`src/rtl/memory_responder.sv`:
```
// Single-port request/ready memory responder with fixed wait states.
// Optional build macro MEMORY_RESPONDER_STATS_EN adds completed read/write counters.
module memory_responder #(
   parameter int ADDR_W  = 8,
   parameter int DATA_W  = 8,
   parameter int DEPTH   = 256,
   parameter int LATENCY = 2
) (
   input  logic              CLK,
   input  logic              nRST,
   input  logic              ren,
   input  logic              wen,
   input  logic [ADDR_W-1:0] addr,
   input  logic [DATA_W-1:0] wdata,
   output logic [DATA_W-1:0] rdata,
   output logic              ready,
   output logic              busy
`ifdef MEMORY_RESPONDER_STATS_EN
   ,
   output logic [15:0]       rd_count,
   output logic [15:0]       wr_count
`endif
);

   localparam int IW = (DEPTH > 1) ? $clog2(DEPTH) : 1;

   typedef enum logic [1:0] {IDLE, WAIT, RESP} state_t;

   typedef struct packed {
      logic              wr;
      logic [ADDR_W-1:0] addr;
      logic [DATA_W-1:0] wdata;
   } req_t;

   logic [DATA_W-1:0] mem [DEPTH];
   state_t            state;
   req_t              req;
   logic [3:0]        cnt;

   function automatic logic in_range(input logic [ADDR_W-1:0] a);
      return {1'b0, a} < (ADDR_W+1)'(DEPTH);
   endfunction

   // Out-of-range reads return zero rather than aliasing into the array.
   function automatic logic [DATA_W-1:0] rd_word(input logic [ADDR_W-1:0] a);
      return in_range(a) ? mem[a[IW-1:0]] : '0;
   endfunction

   always_ff @(posedge CLK) begin
      if (!nRST) begin
         state <= IDLE;
         ready <= 1'b0;
         busy  <= 1'b0;
         rdata <= '0;
         cnt   <= '0;
         req   <= '0;
         for (int i = 0; i < DEPTH; i++) mem[i] <= '0;
`ifdef MEMORY_RESPONDER_STATS_EN
         rd_count <= '0;
         wr_count <= '0;
`endif
      end else begin
         ready <= 1'b0;
         case (state)
            IDLE: begin
               if (ren | wen) begin
                  req  <= '{wr: wen, addr: addr, wdata: wdata};
                  cnt  <= 4'(LATENCY);
                  busy <= 1'b1;
                  if (LATENCY == 0) begin
                     state <= RESP;
                     ready <= 1'b1;
                     if (!wen) rdata <= rd_word(addr);
                  end else begin
                     state <= WAIT;
                  end
               end
            end
            WAIT: begin
               cnt <= cnt - 4'd1;
               if (cnt == 4'd1) begin
                  state <= RESP;
                  ready <= 1'b1;
                  if (!req.wr) rdata <= rd_word(req.addr);
               end
            end
            RESP: begin
               state <= IDLE;
               busy  <= 1'b0;
               if (req.wr && in_range(req.addr)) mem[req.addr[IW-1:0]] <= req.wdata;
`ifdef MEMORY_RESPONDER_STATS_EN
               if (req.wr) begin
                  if (wr_count != 16'hFFFF) wr_count <= wr_count + 16'd1;
               end else begin
                  if (rd_count != 16'hFFFF) rd_count <= rd_count + 16'd1;
               end
`endif
            end
            default: begin
               state <= IDLE;
               busy  <= 1'b0;
            end
         endcase
      end
   end

endmodule

```
`config.mk`:
```
export PLATFORM = asap7
export DESIGN_NAME = memory_responder
export DESIGN_NICKNAME = d
export VERILOG_FILES = /design/src/rtl/memory_responder.sv
export SDC_FILE = /design/constraint.sdc
export NUM_CORES = 2
export LEC_CHECK = 0
export ABC_AREA = 1
export ABC_CLOCK_PERIOD_IN_PS = 270
export BUFFER_PORTS_ARGS = -buffer_cell BUFx2_ASAP7_75t_R
export CAP_MARGIN = 20
export CORE_MARGIN = 2
export CORE_UTILIZATION = 35
export CORNER = BC
export DETAILED_ROUTE_END_ITERATION = 12
export PLACE_DENSITY = 0.63
export SLEW_MARGIN = 40
export SYNTH_ARGS = -nofsm -noshare
export SYNTH_HDL_FRONTEND = slang
export SYNTH_SLANG_ARGS = --single-unit
```
`constraint.sdc`:
```
# times in ps, capacitances in fF
create_clock -name CLK -period 270 [get_ports CLK]
set_input_delay 27 -clock CLK [delete_from_list [all_inputs] [get_ports CLK]]
set_output_delay 27 -clock CLK [all_outputs]
set_load 1 [all_outputs]
```
==> flow_summary_export.csv <==
group,metric,value,unit
power_and_ir_drop,power_density,16700,mW/mm2
floorplan,io_pins,30,
clock_network,cts_buffers,112,
power_and_ir_drop,comb_power_share,0.126,
clock_network,cts.path.max_buffers,4,
route,routed_wl,39.6,mm
sta,slew_viol_final,0,
hold_path,holdCritPathClass,"input port to flip-flop",
critical_path,crit_type,"flip-flop to flip-flop",
power_and_ir_drop,power_switching,6740,uW
critical_path,crit_buf_inv,3,
hold_path,hold_depth,8,
sta,rsz0062_at_grt,"true",
global_route,grt_max_degree,73,
synthesis,ys_seq_elements,2081,
sta,fin_hold_ws,22.6,ps
synthesis,yosys-top-cells-area,"DFFHQNx1, AO32x1, NOR2x1",
sta,fmax,3110,MHz
clock_network,cts_num_sinks,2081,
clock_network,clk_transition_reported_paths,15,ps
layout,final_cell_mix,"INVx1, DFFHQNx1, AO32x1, NOR2x1, AOI21x1",
sta,setup_tns,-18642,ps
floorplan,fp.dieArea,0.00455,mm2
placed_design,port_buffers,29,
critical_path,r2r_slack,-51,ps
route,drtIter0Drc,3169,
floorplan,rows,234,
critical_path,cp_max_fo,33,
global_route,grt.overflow.total,0,
synthesis,yosysTopAreaCellShare,0.431,
critical_path,cp_num_cells,11,
synthesis,synth_area,0.00141,mm2
layout,post-route-util,0.386,
power_and_ir_drop,p_clk_frac,0.425,
route,firstDrtPassIters,5,
critical_path,rr_worst_depth,11,
clock_network,cts_root_buf,"BUFx16f",
power_and_ir_drop,power_leakage,1.00,uW
critical_path,cp_top_family,"compound AO/OA/AOI/OAI gates",
floorplan,die_x,67.5,um
clock_network,cts_max_level,3,
route,ant_nets,0,
sta,finalWorstSetupSlack,-51.2,ps
route,drcViolationCount,0,
global_route,track_usage,0.0996,
sta,clock-skew-final,12.0,ps
clock_network,clock_latency,104,ps
critical_path,arrival,408,ps
critical_path,cp.required,357,ps
floorplan,start_util,0.352,
synthesis,synth.net_count,10900,
critical_path,worst_setup_path_start_kind,"flip-flop",
critical_path,max_stage_delay,50,ps
layout,nets,11100,
floorplan,fp.dieH,67.5,um
critical_path,cp-end-kind,"flip-flop",
route,wire_per_inst,3.33,um
clock_network,cts_tree,"done",
layout,area_growth,9.79,%
sta,setup_violations,1404,
synthesis,async_reset_ff_frac,0,
power_and_ir_drop,p_seq_frac,0.450,
sta,finalCritPeriodShare,1.19,
sta,relSlewSlack,0.426,
synthesis,synth-main-ff-cell,"DFFHQNx1",
route,route.vias.total,107000,
synthesis,avgSynthCellArea,0.129,um2
placed_design,gp_congestion,0.597,
power_and_ir_drop,p_int,19200,uW
global_route,grt_pass1_wl,56.7,mm
synthesis,synth_cell_types,30,
route,via_per_inst,9.03,
critical_path,worstPathCellList,"BUFx6f -> BUFx3 -> BUFx8 -> OAI21x1 -> AOI21x1 -> NOR2x1 -> AOI21x1 -> NOR2x1 -> AOI21x1 -> NOR3x1 -> AOI21x1",
synthesis,synth_cells,10900,
critical_path,cpMostUsedCell,"AOI21x1",
global_route,first_global_vias,89200,
run_status,violations,"negative setup slack",
power_and_ir_drop,swShare,0.260,
synthesis,yosysTopAreaCell,"DFFHQNx1",
layout,drive_above_1_share,0.136,
synthesis,seq_area_frac_synth,0.431,
placed_design,hpwl,26.8,mm
power_and_ir_drop,ir_drop,9970,uV
sta,hold_viol,0,
layout,num_antenna_cells,0,
run,maxCapViolations,0,
layout,fillers,18300,
critical_path,crit_slowest_cell,"DFFHQNx3",
sta,tightest_slew,184,ps
run_status,status,"complete, but fails checks",
synthesis,ys_warn_count,1,
sta,period_minus_slack,321,ps
layout,final_common_cell,"INVx1",
floorplan,core,0.00401,mm2
[power groups by stage]
stage / sequential (uW) / clock [uW] / combinational (uW)
after floorplan: 12000 / 0 / 2170
after global placement: 12000 / 0 / 2970
after detailed placement: 12000 / 0 / 2970
after CTS: 11700 / 11000 / 3200
after global routing: 11600 / 11300 / 3330
final: 11600 / 11000 / 3250
[synth_stat cells (21+ instances only)]
master,instances
AOI21x1,935
OA21x2,29
AOI22x1,454
INVx1,2095
AND3x1,22
NAND2x1,73
AO32x1,2048
BUFx3,171
BUFx4f,23
DFFHQNx1,2081
OAI21x1,543
AO21x1,44
NOR2x1,1417
BUFx5,34
BUFx2,849
BUFx6f,21
[metal layers]
layer | vias up | routed length [um] | GRT usage
M7 | - | 0 | 0
M6 | 0 | 9 | 0
M5 | 6 | 760 | 0.0129
M4 | 445 | 4850 | 0.0188
M3 | 7698 | 19500 | 0.206
M2 | 60600 | 14400 | 0.244
M1 | 38700 | - | -
[what timing repair did]
item,in CTS,in global routing
pin swaps,117,57
gates resized for setup,190,24
gates cloned,27,3
hold buffers,136,0
setup buffers,108,29
endpoints found under the hold margin,100,0
setup endpoints to repair,1118,1622
[logic make-up (layout without fill, tap and decap cells)]
family | count (synthesis) | count (layout) | share of synthesized area
AOI/OAI and AO/OA | 4058 | 4058 | 0.344
buffers and inverters | 3220 | 3510 | 0.129
DFF | 2081 | 2081 | 0.431
and+or+nand+nor | 1546 | 1552 | 0.0965
[cell type report]
| class | instances | area (um2) | area share |
|---|---|---|---|
| multi-input combinational | 5610 | 625 | 0.404 |
| sequential | 2081 | 607 | 0.392 |
| timing repair buffer | 1216 | 140 | 0.0905 |
| inverter | 2097 | 92.4 | 0.0597 |
| clock buffer | 164 | 59.4 | 0.0384 |
| tap | 704 | 20.5 | 0.0133 |
| clock inverter | 33 | 3.62 | 0.00234 |
[metrics by stage]
stage               area [um2]  cells  setup WS (ps)  total power [uW]
floorplan                 1410  10900           43.2             14200
global placement          1450  11400          -49.0             15000
detailed placement        1450  11400          -51.6             15000
CTS                       1540  11900          -33.9             25900
global route              1550  11900          -49.3             26300
finish                    1550  11900          -51.2             25900
[registers in the layout, summed over array words and instances, names as in the netlist]
name / cells
busy: 1
cnt: 4
mem: 2048
rdata: 8
ready: 1
req: 17
state: 2
[path summary, 6_finish.rpt]
kind                    from          to
setup / recovery      req[9]    rdata[0]
hold / removal       addr[1]      req[9]
setup reg to reg      req[9]    rdata[0]
hold reg to reg   mem[68][6]  mem[68][6]
[worst min-delay path: stages]
cell and delay (ps):
BUFx2 10, BUFx2 12, BUFx2 12, BUFx2 12, BUFx2 13, BUFx2 15
OA21x2 18, BUFx2 14
Note: power is estimated with default switching activity, not from simulation.
